[src/rtl/seg7_pkg.sv]
// Shared 7-segment definitions: digit glyph table, blank glyph and the
// {none,seg} pattern type used on both the encoder and decoder paths.
package seg7_pkg;

    localparam int NUM_DIGITS = 8;

    typedef logic [6:0] seg_t;

    typedef struct packed {
        logic none;
        seg_t seg;
    } pattern_t;

    // Glyphs in gfedcba order, bit 0 = segment a.
    localparam seg_t SEG_DIGIT [0:NUM_DIGITS-1] = '{
        7'h3F, 7'h06, 7'h5B, 7'h4F, 7'h66, 7'h6D, 7'h7D, 7'h07
    };

    localparam seg_t SEG_BLANK = 7'h00;

    function automatic logic [7:0] onehot8(input logic [2:0] code);
        onehot8 = 8'b1 << code;
    endfunction

endpackage

[src/rtl/seg7_pattern_decode.sv]
// Combinational glyph decoder: classifies a {none,seg} pattern as one of the
// eight digits, the blank indication, or an invalid pattern.
module seg7_pattern_decode
    import seg7_pkg::*;
(
    input  pattern_t   pat,
    output logic [2:0] code,
    output logic       is_none,
    output logic       is_invalid
);

    always_comb begin
        code       = 3'd0;
        is_none    = 1'b0;
        is_invalid = 1'b1;
        if (pat.none) begin
            // The dp only means "blank" when no segment is lit alongside it.
            if (pat.seg == SEG_BLANK) begin
                is_none    = 1'b1;
                is_invalid = 1'b0;
            end
        end else begin
            for (int i = 0; i < NUM_DIGITS; i++) begin
                if (pat.seg == SEG_DIGIT[i]) begin
                    code       = 3'(i);
                    is_invalid = 1'b0;
                end
            end
        end
    end

endmodule

[src/rtl/tt_um_segment_to_onehot_decoder.sv]
// Receive side of a 7-segment link: debounces the segment bus, decodes each new
// stable glyph to a code / one-hot word and hands it out over valid/ready.
module tt_um_segment_to_onehot_decoder
    import seg7_pkg::*;
#(
    parameter int STABLE_CYCLES = 4
) (
    input  logic       clk,
    input  logic       rst,
    input  logic [6:0] seg_in,
    input  logic       none_in,
    input  logic       out_ready,
    output logic       out_valid,
    output logic [7:0] out_data,
    output logic [2:0] out_code,
    output logic       out_none,
    output logic       err
);

    localparam int CNT_W = $clog2(STABLE_CYCLES) + 1;
    localparam logic [CNT_W-1:0] CNT_MAX = CNT_W'(STABLE_CYCLES - 1);

    pattern_t         sample;
    pattern_t         s_q;
    pattern_t         acc_q;
    logic             acc_empty;
    logic [CNT_W-1:0] cnt;

    logic             stable;
    logic             is_new;
    logic             xfer;
    logic             accept;

    logic [2:0]       dec_code;
    logic             dec_none;
    logic             dec_invalid;

    assign sample = {none_in, seg_in};

    always_ff @(posedge clk or posedge rst) begin
        if (rst) begin
            s_q <= '0;
            cnt <= '0;
        end else begin
            s_q <= sample;
            if (sample != s_q) begin
                cnt <= '0;
            end else if (cnt != CNT_MAX) begin
                cnt <= cnt + CNT_W'(1);
            end
        end
    end

    // The counter saturates, so a pattern blocked by back-pressure stays
    // eligible and is taken on the transfer edge.
    assign stable = (cnt == CNT_MAX);
    assign is_new = acc_empty || (s_q != acc_q);
    assign xfer   = out_valid && out_ready;
    assign accept = stable && is_new && (!out_valid || out_ready);

    seg7_pattern_decode u_decode (
        .pat        (s_q),
        .code       (dec_code),
        .is_none    (dec_none),
        .is_invalid (dec_invalid)
    );

    always_ff @(posedge clk or posedge rst) begin
        if (rst) begin
            acc_q     <= '0;
            acc_empty <= 1'b1;
            out_valid <= 1'b0;
            out_data  <= '0;
            out_code  <= '0;
            out_none  <= 1'b0;
            err       <= 1'b0;
        end else begin
            if (xfer) begin
                out_valid <= 1'b0;
            end
            // Invalid glyphs are remembered so they flag err only once and
            // never reach the output.
            if (accept) begin
                acc_q     <= s_q;
                acc_empty <= 1'b0;
                if (dec_invalid) begin
                    err <= 1'b1;
                end else begin
                    out_valid <= 1'b1;
                    out_code  <= dec_code;
                    out_none  <= dec_none;
                    out_data  <= dec_none ? 8'h00 : onehot8(dec_code);
                end
            end
        end
    end

endmodule

[config.mk]
export PLATFORM = asap7
export DESIGN_NAME = tt_um_segment_to_onehot_decoder
export DESIGN_NICKNAME = d
export VERILOG_FILES = /design/src/rtl/seg7_pkg.sv /design/src/rtl/seg7_pattern_decode.sv /design/src/rtl/tt_um_segment_to_onehot_decoder.sv
export SDC_FILE = /design/constraint.sdc
export NUM_CORES = 1
export LEC_CHECK = 0
export ABC_AREA = 1
export BUFFER_PORTS_ARGS = -buffer_cell BUFx2_ASAP7_75t_R
export CELL_PAD_IN_SITES_DETAIL_PLACEMENT = 0
export CELL_PAD_IN_SITES_GLOBAL_PLACEMENT = 1
export CORE_MARGIN = 1.2
export CORE_UTILIZATION = 25
export CORNER = BC
export CTS_CLUSTER_SIZE = 12
export DETAILED_ROUTE_END_ITERATION = 8
export PLACE_DENSITY_LB_ADDON = 0.1
export SYNTH_ARGS = -nofsm -noshare
export SYNTH_HDL_FRONTEND = slang
export SYNTH_SLANG_ARGS = --single-unit
[constraint.sdc]
# times in ps, capacitances in fF
create_clock -name clk -period 345 [get_ports clk]
set_input_delay 51.75 -clock clk [delete_from_list [all_inputs] [get_ports clk]]
set_output_delay 51.75 -clock clk [all_outputs]
set_load 0.5 [all_outputs]
[asap7_excerpts/config.mk]
# From asap7/config.mk (excerpt)
# A value set with ?= is a default, which the design's own settings replace.
export DONT_USE_CELLS          = *x1p*_ASAP7* *xp*_ASAP7*
export DONT_USE_CELLS          += SDF* ICG*
export IO_PLACER_H             ?= M4
export IO_PLACER_V             ?= M5
export MIN_ROUTING_LAYER       ?= M2
export MIN_CLK_ROUTING_LAYER   ?= M4
export MAX_ROUTING_LAYER       ?= M7
[asap7_excerpts/tech.lef]
# From asap7/lef/asap7_tech_1x_201209.lef (excerpt)
LAYER M1
  TYPE ROUTING ;
  DIRECTION VERTICAL ;
  PITCH 0.036 ;
  WIDTH 0.018 ;
END M1
LAYER M2
  TYPE ROUTING ;
  DIRECTION HORIZONTAL ;
  WIDTH 0.018 ;
  PITCH 0.045 0.036 ;
END M2
LAYER M3
  TYPE ROUTING ;
  DIRECTION VERTICAL ;
  PITCH 0.036 ;
  WIDTH 0.018 ;
END M3
LAYER M4
  TYPE ROUTING ;
  DIRECTION HORIZONTAL ;
  PITCH 0.048 ;
  WIDTH 0.024 ;
END M4
LAYER M5
  TYPE ROUTING ;
  DIRECTION VERTICAL ;
  PITCH 0.048 ;
  WIDTH 0.024 ;
END M5
LAYER M6
  TYPE ROUTING ;
  DIRECTION HORIZONTAL ;
  PITCH 0.064 ;
  WIDTH 0.032 ;
END M6
LAYER M7
  TYPE ROUTING ;
  DIRECTION VERTICAL ;
  PITCH 0.064 ;
  WIDTH 0.032 ;
  TYPE ROUTING ;
  DIRECTION VERTICAL ;
END M7
# From asap7/lef/asap7sc7p5t_28_R_1x_220121a.lef (excerpt)
SITE asap7sc7p5t
  CLASS CORE ;
  SIZE 0.054 BY 0.270 ;
END asap7sc7p5t
[asap7_excerpts/setRC.tcl]
# From asap7/setRC.tcl (excerpt)
# kohm/um and fF/um, for estimates until the routed wires are extracted.
set_layer_rc -layer M2 -resistance 4.62311E-02 -capacitance 1.84542E-01
set_layer_rc -layer M3 -resistance 3.63251E-02 -capacitance 1.53955E-01
set_layer_rc -layer M4 -resistance 2.03083E-02 -capacitance 1.89434E-01
set_layer_rc -layer M5 -resistance 1.93005E-02 -capacitance 1.71593E-01
set_layer_rc -layer M6 -resistance 1.18619E-02 -capacitance 1.76146E-01
set_layer_rc -layer M7 -resistance 1.25311E-02 -capacitance 1.47030E-01
set_wire_rc -signal -resistance 3.23151E-02 -capacitance 1.73323E-01
set_wire_rc -clock -resistance 5.13971E-02 -capacitance 1.44549E-01
[asap7_excerpts/cells.lib]
/* An excerpt, not the whole library; the values are those that the flow read. It holds, for a
   selection of cell families, the type with the most instances after synthesis of the first run. It
   also covers part of the worst setup path after synthesis of the first run. Delay tables are given
   for some arcs of that path. All files have the units and conditions of the first. Everything else
   is left out. */
/* asap7/lib/NLDM/asap7sc7p5t_INVBUF_RVT_FF_nldm_220122.lib.gz */
library (asap7sc7p5t_INVBUF_RVT_FF_nldm_211120) {
  delay_model : table_lookup;
  capacitive_load_unit (1,ff);
  leakage_power_unit : "1pW";
  time_unit : "1ps";
  voltage_unit : "1V";
  nom_temperature : 0;
  nom_voltage : 0.77;
  operating_conditions (PVT_0P77V_0C) {
    process : 1;
    temperature : 0;
    voltage : 0.77;
  }
  lu_table_template (delay_template_7x7_x1) {
    variable_1 : input_net_transition;
    variable_2 : total_output_net_capacitance;
  }
  cell (INVx1_ASAP7_75t_R) {
    area : 0.04374;
    leakage_power () {
      value : 32.6162;
    }
    pin (Y) {
      direction : output;
      function : "!A";
      max_capacitance : 46.08;
    }
    pin (A) {
      direction : input;
      capacitance : 0.683716;
    }
  }
  cell (INVx3_ASAP7_75t_R) {
    area : 0.0729;
    pin (Y) {
      direction : output;
      function : "!A";
      max_capacitance : 92.16;
      timing () {
        related_pin : "A";
        timing_sense : negative_unate;
        timing_type : combinational;
        cell_fall (delay_template_7x7_x1) {
          index_1 ("5, 10, 20, 40, 80, 160, 320");
          index_2 ("1.44, 2.88, 5.76, 11.52, 23.04, 46.08, 92.16");
          values ( \
            "3.94595, 5.15738, 7.41293, 11.901, 20.8236, 38.685, 74.3975", \
            "4.88319, 6.47355, 8.99894, 13.435, 22.4194, 40.3153, 75.9561", \
            "6.05869, 8.23703, 11.5694, 16.7122, 25.6521, 43.4184, 79.0566", \
            "7.5174, 10.3766, 14.8628, 21.7159, 32.1808, 49.7489, 85.6011", \
            "9.16174, 12.9761, 18.9832, 28.1473, 41.9186, 62.8259, 98.5197", \
            "10.7417, 15.8353, 23.78, 36.1412, 54.7289, 82.2742, 124.39", \
            "11.5176, 18.3699, 29.0326, 45.4385, 70.5542, 107.662, 162.674" \
          );
        }
      }
    }
    pin (A) {
      direction : input;
      capacitance : 1.95945;
    }
  }
}
/* asap7/lib/NLDM/asap7sc7p5t_SIMPLE_RVT_FF_nldm_211120.lib.gz */
library (asap7sc7p5t_SIMPLE_RVT_FF_nldm_250407) {
  lu_table_template (delay_template_7x7) {
    variable_1 : input_net_transition;
    variable_2 : total_output_net_capacitance;
  }
  cell (NAND2x1_ASAP7_75t_R) {
    area : 0.08748;
    cell_leakage_power : 73.0228;
    leakage_power () {
      value : 73.0228;
    }
    pin (Y) {
      direction : output;
      function : "(!A) + (!B)";
      max_capacitance : 46.08;
    }
    pin (A) {
      direction : input;
      capacitance : 1.07898;
    }
    pin (B) {
      direction : input;
      capacitance : 1.08055;
    }
  }
  cell (NAND2x2_ASAP7_75t_R) {
    area : 0.1458;
    pin (Y) {
      direction : output;
      function : "(!A) + (!B)";
      max_capacitance : 92.16;
      timing () {
        related_pin : "B";
        timing_sense : negative_unate;
        timing_type : combinational;
        cell_fall (delay_template_7x7) {
          index_1 ("5, 10, 20, 40, 80, 160, 320");
          index_2 ("1.44, 2.88, 5.76, 11.52, 23.04, 46.08, 92.16");
          values ( \
            "5.19586, 6.74077, 9.7204, 15.5943, 27.2733, 50.5912, 97.2108", \
            "6.33679, 8.18775, 11.2237, 17.1119, 28.8092, 52.1383, 98.758", \
            "7.66387, 10.1078, 13.9841, 20.1783, 31.9038, 55.2383, 101.869", \
            "9.16517, 12.4305, 17.5801, 25.558, 38.0818, 61.4642, 108.167", \
            "10.6479, 14.888, 21.7986, 32.4248, 48.6971, 73.8867, 120.57", \
            "11.4928, 17.1735, 26.2761, 40.5253, 62.1803, 94.8745, 145.462", \
            "10.3385, 17.9382, 30.049, 48.7805, 77.8976, 121.511, 187.362" \
          );
        }
      }
    }
    pin (A) {
      direction : input;
      capacitance : 2.09909;
    }
    pin (B) {
      direction : input;
      capacitance : 2.22176;
    }
  }
  cell (NOR2x1_ASAP7_75t_R) {
    area : 0.08748;
    cell_leakage_power : 45.8729;
    leakage_power () {
      value : 45.8729;
    }
    pin (Y) {
      direction : output;
      function : "(!A * !B)";
      max_capacitance : 46.08;
    }
    pin (A) {
      direction : input;
      capacitance : 1.08944;
    }
    pin (B) {
      direction : input;
      capacitance : 1.10419;
    }
  }
}
/* asap7/lib/NLDM/asap7sc7p5t_SEQ_RVT_FF_nldm_220123.lib */
library (asap7sc7p5t_SEQ_RVT_FF_nldm_220123) {
  cell (DFFASRHQNx1_ASAP7_75t_R) {
    area : 0.37908;
    leakage_power () {
      value : 190.671;
    }
    pin (QN) {
      direction : output;
      function : "IQN";
      max_capacitance : 46.08;
    }
    pin (CLK) {
      direction : input;
      capacitance : 0.503152;
    }
    pin (D) {
      direction : input;
      capacitance : 0.623429;
    }
    pin (RESETN) {
      direction : input;
      capacitance : 0.802909;
    }
    pin (SETN) {
      direction : input;
      capacitance : 1.16446;
    }
    ff (IQN,IQNN) {
      clear : "!SETN";
      clocked_on : "CLK";
      next_state : "!D";
      preset : "!RESETN";
    }
  }
}
# Use of the excerpt's cells after synthesis of the first run
synth_cell_usage:
  columns: ["cell", "n", "area_um2"]
  rows:
  - ["NAND2x1", 38, 3.324]
  - ["DFFASRHQNx1", 34, 12.889]
  - ["INVx1", 30, 1.312]
  - ["NOR2x1", 29, 2.537]
  - ["NAND2x2", 22, 3.208]
  - ["INVx3", 3, 0.219]
  - ["types not in the excerpt (23)", 82, 10.133]
  - ["total", 238, 33.621]

# Worst setup path after synthesis of the first run, arc by arc
# No wires, ideal clock.
synth_path_start:
  kind: "register to register"
  launch_clk_at_ps: 0.0
synth_arcs:
  columns: ["cell", "arc", "edge_in_out", "input_slew_ps", "output_load_fF", "arc_delay_ps"]
  rows:
  - ["DFFASRHQNx1", "CLK to QN", "rise to rise", 0.0, 2.60, 43.7]
  - ["BUFx12f", "A to Y", "rise to rise", 25.7, 7.74, 17.4]
  - ["NOR2x2", "B to Y", "rise to fall", 8.7, 4.09, 10.3]
  - ["INVx3", "A to Y", "fall to rise", 15.3, 2.23, 7.5]
  - ["NOR2x2", "B to Y", "rise to fall", 8.8, 3.20, 9.2]
  - ["OAI21x1", "A2 to Y", "fall to rise", 13.3, 4.34, 18.9]
  - ["INVx3", "A to Y", "rise to fall", 31.0, 2.58, 8.9]
  - ["OAI21x1", "A1 to Y", "fall to rise", 11.0, 5.01, 20.4]
  - ["NAND2x2", "B to Y", "rise to fall", 34.5, 4.36, 14.3]
  - ["OAI21x1", "A2 to Y", "fall to rise", 18.8, 4.76, 21.3]
  - ["BUFx12f", "A to Y", "rise to rise", 33.9, 21.34, 22.8]
  - ["NAND2x2", "B to Y", "rise to fall", 16.8, 2.22, 8.5]
  - ["NAND2x2", "B to Y", "fall to rise", 10.7, 0.62, 6.8]
synth_path_end:
  arrival_ps: 210.1
  required_time_ps: 330.1
  slack_ps: 120.0

==> impl_results.md, run 1 <==
* Run status: complete, no violations
* Setup TNS at 0 ps
* Total congestion overflow at 0
* Clock Latency Late Sink at 42 ps
* DR vias/cell at 4.86
* Port bufs at 24
* RSZ-0062 raised after global routing: no
* Synth-to-Final Area Change at 15.8%
* Maximum VDD drop at 0.00173 V
* Syn_area_per_cell at 0.141 um2
* # hold bufs at CTS at 0
* Final Setup Violations at 0
* Root Driver: BUFx4
* Initial Utilization at 25.8%
* Clock Tree Buf Depth at 2
* Number of remaining DRC errors at 0
* Clock Skews at 2.48 ps
* First-pass GRT wire length at 939 um
* Pleak at 0.0213 uW
* Area leader, netlist: DFFASRHQNx1
* Post-layout net count at 304
* Post-DP HPWL at 479 um
* Ant diodes at 0
* Via count at 1,837
* TritonCTS clock tree: done
* Post-layout util at 29.8%
* WL final at 579 um
* Detail Route Antenna Nets at 0
* Synth area leaders: DFFASRHQNx1 38%, NAND2x1 9.9%, NAND2x2 9.5%, XNOR2x2 7.6%, NOR2x1 7.5%
* Die ar. at 196 um2
* 1st-iter DRT viols at 42
* Max cap viols at 0
* CP Capture Type: register
* Crit path kind: reg -> reg
* Post-CTS Setup Inserts at 0
* Die W at 14.0 um
* Die H at 14.0 um
* Placer Congestion at 0.523
* Average wire per standard cell at 1.53 um
* Worst slew pin tran at 122 ps
* Boundary pin count at 25
* Crit path time final at 277 ps
* Max Freq at 3610 MHz
* CP Launch Type: register
* Seq/Total Area, Yosys at 38.3%
* Clock transition at path regs at 17 ps
* WP data required at 374 ps
* Critical path peak fanout at 8
* Final period utilization at 80.3%
* DR pass1 iterations at 3
* Core ar. at 130 um2
* Cell Area, Synth at 33.6 um2
* Gr usage total at 3.99%
* Worst Hold Class: in -> reg
* Top cell type's share of synthesized area at 38.3%
* Fraction of layout cells with a size suffix above 1 at 31.6%
* CP arrival at 306 ps
* Number of core rows at 42
* Syn Inst Count at 238
* Slew Viols, Final at 0
* Synth warnings at 1
* Power Density at 7040 nW/um2
* CTS sink cnt at 34
* Fill cells at 646
* CTS resizes at 0
* Largest net degree at the start of global routing at 20
* Vias in the first global route at 1,788
* Final Hold Vio Count at 0
* CTS Buf Count at 5
* H-tree depth at 2
* Worst slew margin at 61.8%
* Post-synthesis cell type count at 29
* Seq cells post-synth at 34
==> report_power, final <==
| group | internal (uW) | switching [uW] |
|---|---|---|
| Combinational | 14.7 | 19.1 |
| Sequential | 104 | 6.39 |
| Clock | 75.0 | 54.7 |
| Total | 194 | 80.3 |
==> placed cells by master (no fill, tap or decap), types with 6 or more instances in the layout <==
master       synthesis  layout
NAND2x1             38      38
XNOR2x2             16      16
BUFx2                1      24
INVx1               30      30
OAI21x1              9       9
AND3x1               6       6
NAND2x2             22      22
AO21x1               9       9
NOR2x1              29      29
DFFASRHQNx1         34      34
TIEHIx1              1      34
==> worst max-delay path: stages (launching register included) <==
cell,delay (ps)
DFFASRHQNx1,73
NAND3x1,34
INVx2,12
NAND2x1,18
NAND2x2,9
OAI21x1,21
NAND2x2,15
OAI21x1,31
BUFx6f,28
NAND2x2,9
NAND2x2,7
==> area by class of cell <==
cell class	count	area, um2	area share, %
clock buffers	7	0.977	2.51
tie cells	34	1.49	3.82
multi-input cells	152	17.0	43.6
clock inverters	1	0.0729	0.187
flip-flops and latches	34	12.9	33.1
repair buffers	27	2.07	5.32
inverters	39	2.00	5.13
well taps	84	2.45	6.29
==> through the flow <==
step / setup slack (ps) / total power [uW] / hold WS, ps / instance area, um2 / instances
after floorplan: 120 / 145 / 37.0 / 35.1 / 271
after global placement: 72.0 / 148 / 39.5 / 37.9 / 370
after detailed placement: 68.9 / 148 / 39.1 / 37.9 / 370
after CTS: 66.6 / 280 / 5.81 / 38.9 / 378
after global routing: 56.8 / 287 / 4.38 / 38.9 / 378
final: 68.0 / 274 / 7.83 / 38.9 / 378
==> logic make-up after synthesis <==
group	Yosys count	synth area share, %
AOI/OAI and AO/OA	26	8.15
DFF	34	38.3
and+or+nand+nor	110	34.7
other	1	0.130
xor gates and xnor gates	16	7.63
buffers and inverters	51	11.0
==> final timing paths <==
check	startpoint	end	slack, ps	depth (start not counted)
hold / removal	seg_in[3]	s_q[3]	8	1
setup reg to reg	s_q[5]	out_code[2]	68	10
min in group asynchronous	rst	cnt[0]	33	2
setup / recovery	s_q[5]	out_code[2]	68	10
max in group asynchronous	rst	s_q[0]	248	3
hold reg to reg	out_none	out_none	39	1
==> per-layer routing <==
metal	GRT usage [%]	part of all wire (%)	wire [um]
M2	8.71	44	252
M3	7.60	48	276
M4	1.84	5.5	32
M5	1.42	2.9	17
M6	0	0	0
M7	0	0	0
==> Yosys cell counts (all sizes together) <==
cell type   n
NAND2      60
INV        39
DFFASRHQN  34
NOR2       33
XNOR2      16
BUF        12
AO21        9
OAI21       9
AND3        7
AOI21       5
NAND3       3
AND2        2
NOR3        2
OA21        2
OR4         2
AND4        1
OA211       1
TIEHI       1
==> sequential cells by signal, summed over array words and instances (netlist names) <==
name / flops
out_valid: 1
acc_empty: 1
err: 1
acc_q: 8
s_q: 8
out_none: 1
cnt: 3
out_data: 8
out_code: 3
Note: power is estimated with default switching activity, not from simulation.
==> inputs of run 2 (changes only) <==
Settings changed: ABC_AREA 1 to 0.
Clock period 345 ps to 280 ps, I/O delays scaled along.
==> run 2 against run 1 <==
Combinational power up 11%; synthesized area is 16% lower; critical path depth is 3 lower; clock skew increased by 0.33 ps; clock power fell by 25%; wire length fell by 7.6%; die area down 14%; first-iteration DRC count down 48%; critical path type unchanged; critical endpoint is now acc_q[4]; largest power group is now sequential cells.
==> impl_results.md, run 2 <==
* Root Driver: BUFx2
* Pleak at 0.0193 uW
* Post-Place Cell Area at 32.8 um2
* Clock Skews at 2.81 ps
* Die H at 13.0 um
* Worst Hold Class: in -> reg
* Gr usage total at 4.12%
* Final std cells w/o fill at 320
* Average wire per standard cell at 1.67 um
* CTS Buf Count at 5
* CP arrival at 286 ps
* Cell Area, Synth at 28.1 um2
* Cell with the most instances after synthesis: DFFASRHQNx1
* Total congestion overflow at 0
* Synth-to-Final Area Change at 18.4%
* Synth area leaders: DFFASRHQNx1 46%, XOR2x2 9.7%, OAI21x1 4.6%, INVx1 4.4%, OA21x2 4.4%
* Fraction of layout cells with a size suffix above 1 at 35.7%
* H-tree depth at 2
* Via count at 1,745
* Top cells by count, synth: 34 x DFFASRHQNx1, 28 x INVx1, 17 x XOR2x2, 12 x NAND2x1, 12 x OA21x2
* 1st-iter DRT viols at 22
* Final worst setup slack at 17.9 ps
* Port bufs at 24
* WL final at 535 um
* Setup Slack @ Placement at 20.8 ps
* Syn Inst Count at 184
* Clock Latency Late Sink at 37 ps
* CP Launch Type: register
* CP Capture Type: register
* Max cap viols at 0
* Die ar. at 169 um2
* WP data required at 304 ps
* Largest net degree at the start of global routing at 35
* Setup TNS at 0 ps
* Final Hold Vio Count at 0
* Vias in the first global route at 1,672
* Crit path time final at 262 ps
* Placer Congestion at 0.511
* Worst path cell trace: BUFx3 -> XOR2x2 -> OR4x1 -> OR4x1 -> NAND2x2 -> BUFx3 -> OA21x2
* Boundary pin count at 25
* Post-layout util at 30.8%
* # hold bufs at CTS at 0
* Detail Route Antenna Nets at 0
* First-pass GRT wire length at 874 um
* DR pass1 iterations at 2
* Final period utilization at 93.6%
* CP max stage cell: DFFASRHQNx1
* Number of core rows at 38
* CTS resizes at 0
* Slew Viols, Final at 0
* Number of remaining DRC errors at 0
* RSZ-0062 raised after global routing: no
* Most frequent cells in the layout: 34 x DFFASRHQNx1, 34 x TIEHIx1, 29 x BUFx2
* Hold endpoint: s_q[1]
* Run status: complete, no violations
* TritonCTS clock tree: done
* Top cell type's share of synthesized area at 45.8%
* Worst slew margin at 74.5%
* Post-CTS Setup Inserts at 0
* DR vias/cell at 5.45
* Ant diodes at 0
* Post-DP HPWL at 417 um
* Reg2reg end: acc_q[4]
* Seq/Total Area, Yosys at 45.8%
* Max Freq at 3820 MHz
* Clock Tree Buf Depth at 2
* Async S/R FF share, synth at 100%
* Power Density at 8440 nW/um2
* Final Setup Violations at 0
* Clock transition at path regs at 22 ps
* Main synth FF type: DFFASRHQNx1
* R2R Setup Slk at 18 ps
* Inst Count DP at 314
* Syn_area_per_cell at 0.153 um2
* Critical R2R Launch: s_q[6]
* Design Area, Final at 33.3 um2
* Crit path kind: reg -> reg
* Post-synthesis cell type count at 34
* Synth warnings at 1
* Area leader, netlist: DFFASRHQNx1
* Biggest regs: acc_q: 8 flops, out_data: 8 flops, s_q: 8 flops
* Maximum VDD drop at 0.00294 V
* CTS sink cnt at 34
* Die W at 13.0 um
* Initial Utilization at 26.0%
* Hold_sp: seg_in[1]
* Critical path peak fanout at 19
* WHS Path Cells at 1
* Critical Path Max Stage Delay at 64 ps
* Post-layout net count at 256
* Number of cells on the worst reg-to-reg path at 7
* Core ar. at 108 um2
* Worst slew pin tran at 81.5 ps
* Seq cells post-synth at 34
[run 2: cell types whose count changed in the layout (fill, tap and decap cells not counted), moves of 6 or more]
cell	delta
XNOR2x2	-16
OA21x2	+10
OR3x1	+7
AND4x1	+6
NAND2x1	-26
NOR2x1	-26
AO21x1	-6
BUFx3	+7
NAND2x2	-21
XOR2x2	+17
[run 2: how the worst max path moves through the flow]
| stage | from | end |
|---|---|---|
| after floorplan | s_q[2] | out_data[6] |
| after global placement | s_q[4] | out_data[6] |
| after detailed placement | s_q[4] | out_data[6] |
| after CTS | s_q[4] | out_data[6] |
| after global routing | s_q[4] | out_data[6] |
| final | s_q[6] | acc_q[4] |
[run 2: layout make-up]
class | instances | area [um2]
fill | 557 | 74.7
sequential | 34 | 12.9
multi-input combinational | 108 | 12.4
timing repair buffer | 33 | 2.54
tap | 76 | 2.22
tie | 34 | 1.49
inverter | 29 | 1.28
clock buffer | 6 | 0.539
[run 2: metal layers]
metal / global-route usage, % / vias up / wire [um]
M1: - / 700 / -
M2: 9.81 / 988 / 245
M3: 7.74 / 47 / 250
M4: 1.62 / 10 / 30
M5: 1.03 / 0 / 8
M6: 0 / 0 / 0
M7: 0 / - / 0
[run 2: cells by family after synthesis]
logic type / after synthesis / synth area share [%]
other: 1 / 0.155
AND/OR/NAND/NOR: 58 / 20.8
XOR/XNOR: 17 / 9.69
AO/OA/AOI/OAI: 33 / 13.5
flip-flops: 34 / 45.8
buffers and inverters: 41 / 10.1
[run 2: critical path: cells and delay by family, from the launching register on]
kind,cells,cell delay (ps)
AO/OA/AOI/OAI,1,22
XOR/XNOR,1,18
buffers and inverters,2,54
flip-flops,1,64
AND/OR/NAND/NOR,3,83
[run 2: power breakdown]
group / switching (uW) / leakage, uW / internal, uW
sequential: 4.54 / 0.00410 / 141
clock: 57.7 / 0.000370 / 40.2
combinational: 19.8 / 0.0148 / 17.7
[run 2: per-stage QoR]
step	total power, uW	hold WS [ps]
floorplan	184	32.0
global placement	189	38.0
detailed placement	188	38.3
CTS	286	1.41
global route	293	0.302
finish	281	2.75
==> inputs of run 3 (changes only) <==
Settings changed: SYNTH_HIERARCHICAL from default to 1, SYNTH_MINIMUM_KEEP_SIZE from default to 0.
==> run 3 against run 2 <==
Critical path depth increased by 3; register-to-register slack got worse by 5 ps; sequential share of layout area decreased by 4.0 points; worst hold slack improved by 8.7 ps; first-iteration DRC count is 55% higher; critical endpoint is now out_data[5]; worst setup slack got worse by 5.2 ps; synthesized cell count rose by 6.5%; die area up 3.9%.
==> impl_results.md, run 3 <==
* CP max stage cell: DFFASRHQNx1
* Fraction of layout cells with a size suffix above 1 at 37.1%
* WL final at 625 um
* Clock Latency Late Sink at 42 ps
* Area leader, netlist: DFFASRHQNx1
* Ant diodes at 0
* Final Hold Vio Count at 0
* CP bufs+invs at 3
* Main synth FF type: DFFASRHQNx1
* Run status: complete, no violations
* Core ar. at 114 um2
* CP Capture Type: register
* WP data required at 308 ps
* Boundary pin count at 25
* Crit path kind: reg -> reg
* CP arrival at 296 ps
* TritonCTS clock tree: done
* Xor and xnor area share after synthesis at 7.61%
* CTS Buf Count at 5
* Worst path cell trace: INVx2 -> OR4x1 -> OR5x1 -> AND3x1 -> AO32x1 -> INVx1 -> NAND2x2 -> BUFx3 -> AOI21x1 -> OA21x2
* Synth warnings at 33
* Post-synthesis compound-gate area fraction at 22.9%
* Post-layout net count at 288
* Die W at 13.3 um
* WHS Path Cells at 2
* Crit-path leading delay family: simple AND/OR/NAND/NOR gates
* Clock Tree Buf Depth at 2
* Power Density at 9070 nW/um2
* Post-synthesis simple-gate area fraction at 16.1%
* Die H at 13.3 um
* Post-CTS Setup Inserts at 0
* Number of remaining DRC errors at 0
* CP Launch Type: register
* Reg2reg end: out_data[5]
* H-tree depth at 2
* Number of core rows at 39
* Total congestion overflow at 0
* Largest net degree at the start of global routing at 17
* Placer Congestion at 0.534
* Max Freq at 3740 MHz
* Critical Path Max Stage Delay at 46 ps
* Post-synthesis cell type count at 36
* Synth-to-Final Area Change at 26.0%
* Seq/Total Area, Yosys at 43.7%
* Post-synthesis adder-cell area fraction at 0%
* R2R Setup Slk at 13 ps
* Biggest regs: acc_q: 8 flops, out_data: 8 flops, s_q: 8 flops
* Commonest non-fill, non-tap cell in the layout: INVx1
* WP depth at 10
* Critical Path Source: s_q[4]
* Max cap viols at 0
* Cell with the most instances after synthesis: INVx1
* Worst Hold Class: in -> reg
* 1st-iter DRT viols at 34
* Final std cells w/o fill at 356
* Average wire per standard cell at 1.76 um
* Number of cells on the worst reg-to-reg path at 10
* Die ar. at 176 um2
* Largest family of logic cells by synthesized area: compound AO/OA/AOI/OAI gates
* Clock transition at path regs at 16 ps
* Post-layout util at 32.7%
* Cell Area, Synth at 29.5 um2
* Worst slew pin tran at 75.5 ps
* Vias in the first global route at 1,907
* First-pass GRT wire length at 998 um
* Critical path peak fanout at 13
* Most frequent cells in the layout: 40 x INVx1, 34 x DFFASRHQNx1, 34 x TIEHIx1
* Via count at 2,030
* Inst Count DP at 340
* Post-DP HPWL at 478 um
* Pleak at 0.0201 uW
* Final hold slack at 11.5 ps
* Initial Utilization at 25.9%
* Top cells by count, synth: 40 x INVx1, 34 x DFFASRHQNx1, 10 x AOI211x1, 10 x AOI22x1
* RSZ-0062 raised after global routing: no
* Slew Viols, Final at 0
* Maximum VDD drop at 0.00265 V
* Detail Route Antenna Nets at 0
* Critical R2R Launch: s_q[4]
* Clock Skews at 2.40 ps
* Gr usage total at 4.47%
* Seq cells post-synth at 34
* Syn_area_per_cell at 0.150 um2
* DR vias/cell at 5.70
* CTS resizes at 0
* Root Driver: BUFx4
* DR pass1 iterations at 3
* Synth area leaders: DFFASRHQNx1 44%, AOI211x1 5.9%, INVx1 5.9%, AOI22x1 4.9%, XOR2x2 4.9%
* Capture point of the worst path: out_data[5]
* Final period utilization at 95.5%
* Worst slew margin at 76.4%
* CTS sink cnt at 34
* # hold bufs at CTS at 8
* Crit path time final at 267 ps
* Setup TNS at 0 ps
* Async S/R FF share, synth at 100%
* Top cell type's share of synthesized area at 43.7%
* Port bufs at 24
* Final Setup Violations at 0
* Syn Inst Count at 196
## run 3: cell types whose count changed after synthesis, sizes merged, moves of 7 or more
cell	change
AOI21	+7
NAND2	-7
INV	+14
AOI211	+9
OAI21	-10
AOI22	+10
OA21	-8
XOR2	-8
OR3	-7
## run 3: cells by family (layout without fill, tap and decap cells)
| logic type | after synthesis | in the layout |
|---|---|---|
| buffers and inverters | 51 | 100 |
| flip-flops | 34 | 34 |
| AO/OA/AOI/OAI | 50 | 50 |
| other | 1 | 34 |
| XOR/XNOR | 14 | 14 |
| AND/OR/NAND/NOR | 46 | 46 |
## run 3: power breakdown
group	leakage, uW	total (uW)	switching (uW)	internal [uW]
clock network	0.000805	151	63.8	87.2
registers	0.00400	139	2.13	137
logic	0.0153	47.3	25.5	21.8
total	0.0201	337	91.4	246
## run 3: how the worst min path moves through the flow
| stage | startpoint | end | slack [ps] |
|---|---|---|---|
| 5_1_grt | seg_in[4] | s_q[4] | 10 |
| 3_3_place_gp | acc_empty | acc_empty | 38 |
| 6_report | seg_in[4] | s_q[4] | 11 |
| 4_1_cts | seg_in[4] | s_q[4] | 11 |
| 2_1_floorplan | seg_in[0] | s_q[0] | 32 |
| 3_5_place_dp | acc_empty | acc_empty | 37 |
## run 3: area by class of cell
class | count | area (um2)
fill | 580 | 76.6
multi-input combinational | 110 | 13.7
sequential | 34 | 12.9
timing repair buffer | 49 | 3.82
tap | 78 | 2.27
inverter | 43 | 1.95
tie | 34 | 1.49
clock buffer | 8 | 0.991
## run 3: routing by layer
layer / global-route usage, % / wire length (um) / up-vias
M4: 1.47 / 24 / 16
M1: - / - / 796
M5: 1.31 / 15 / 0
M2: 10.5 / 286 / 1160
M3: 8.52 / 298 / 58
M6: 0 / 0 / 0
M7: 0 / 0 / -
## run 3: worst reg2reg max path, delay by kind of cell (launching register included)
kind | cells | stage delay [ps]
AO/OA/AOI/OAI | 3 | 58
buffers and inverters | 3 | 55
AND/OR/NAND/NOR | 4 | 95
flip-flops | 1 | 46
## run 3: through the flow
step / power, uW / setup WS, ps / area (um2)
2_1_floorplan: 175 / 23.0 / 30.9
3_3_place_gp: 188 / 20.8 / 35.6
3_5_place_dp: 188 / 17.5 / 35.6
4_1_cts: 342 / 14.7 / 37.2
5_1_grt: 350 / 5.14 / 37.2
6_report: 337 / 12.6 / 37.2
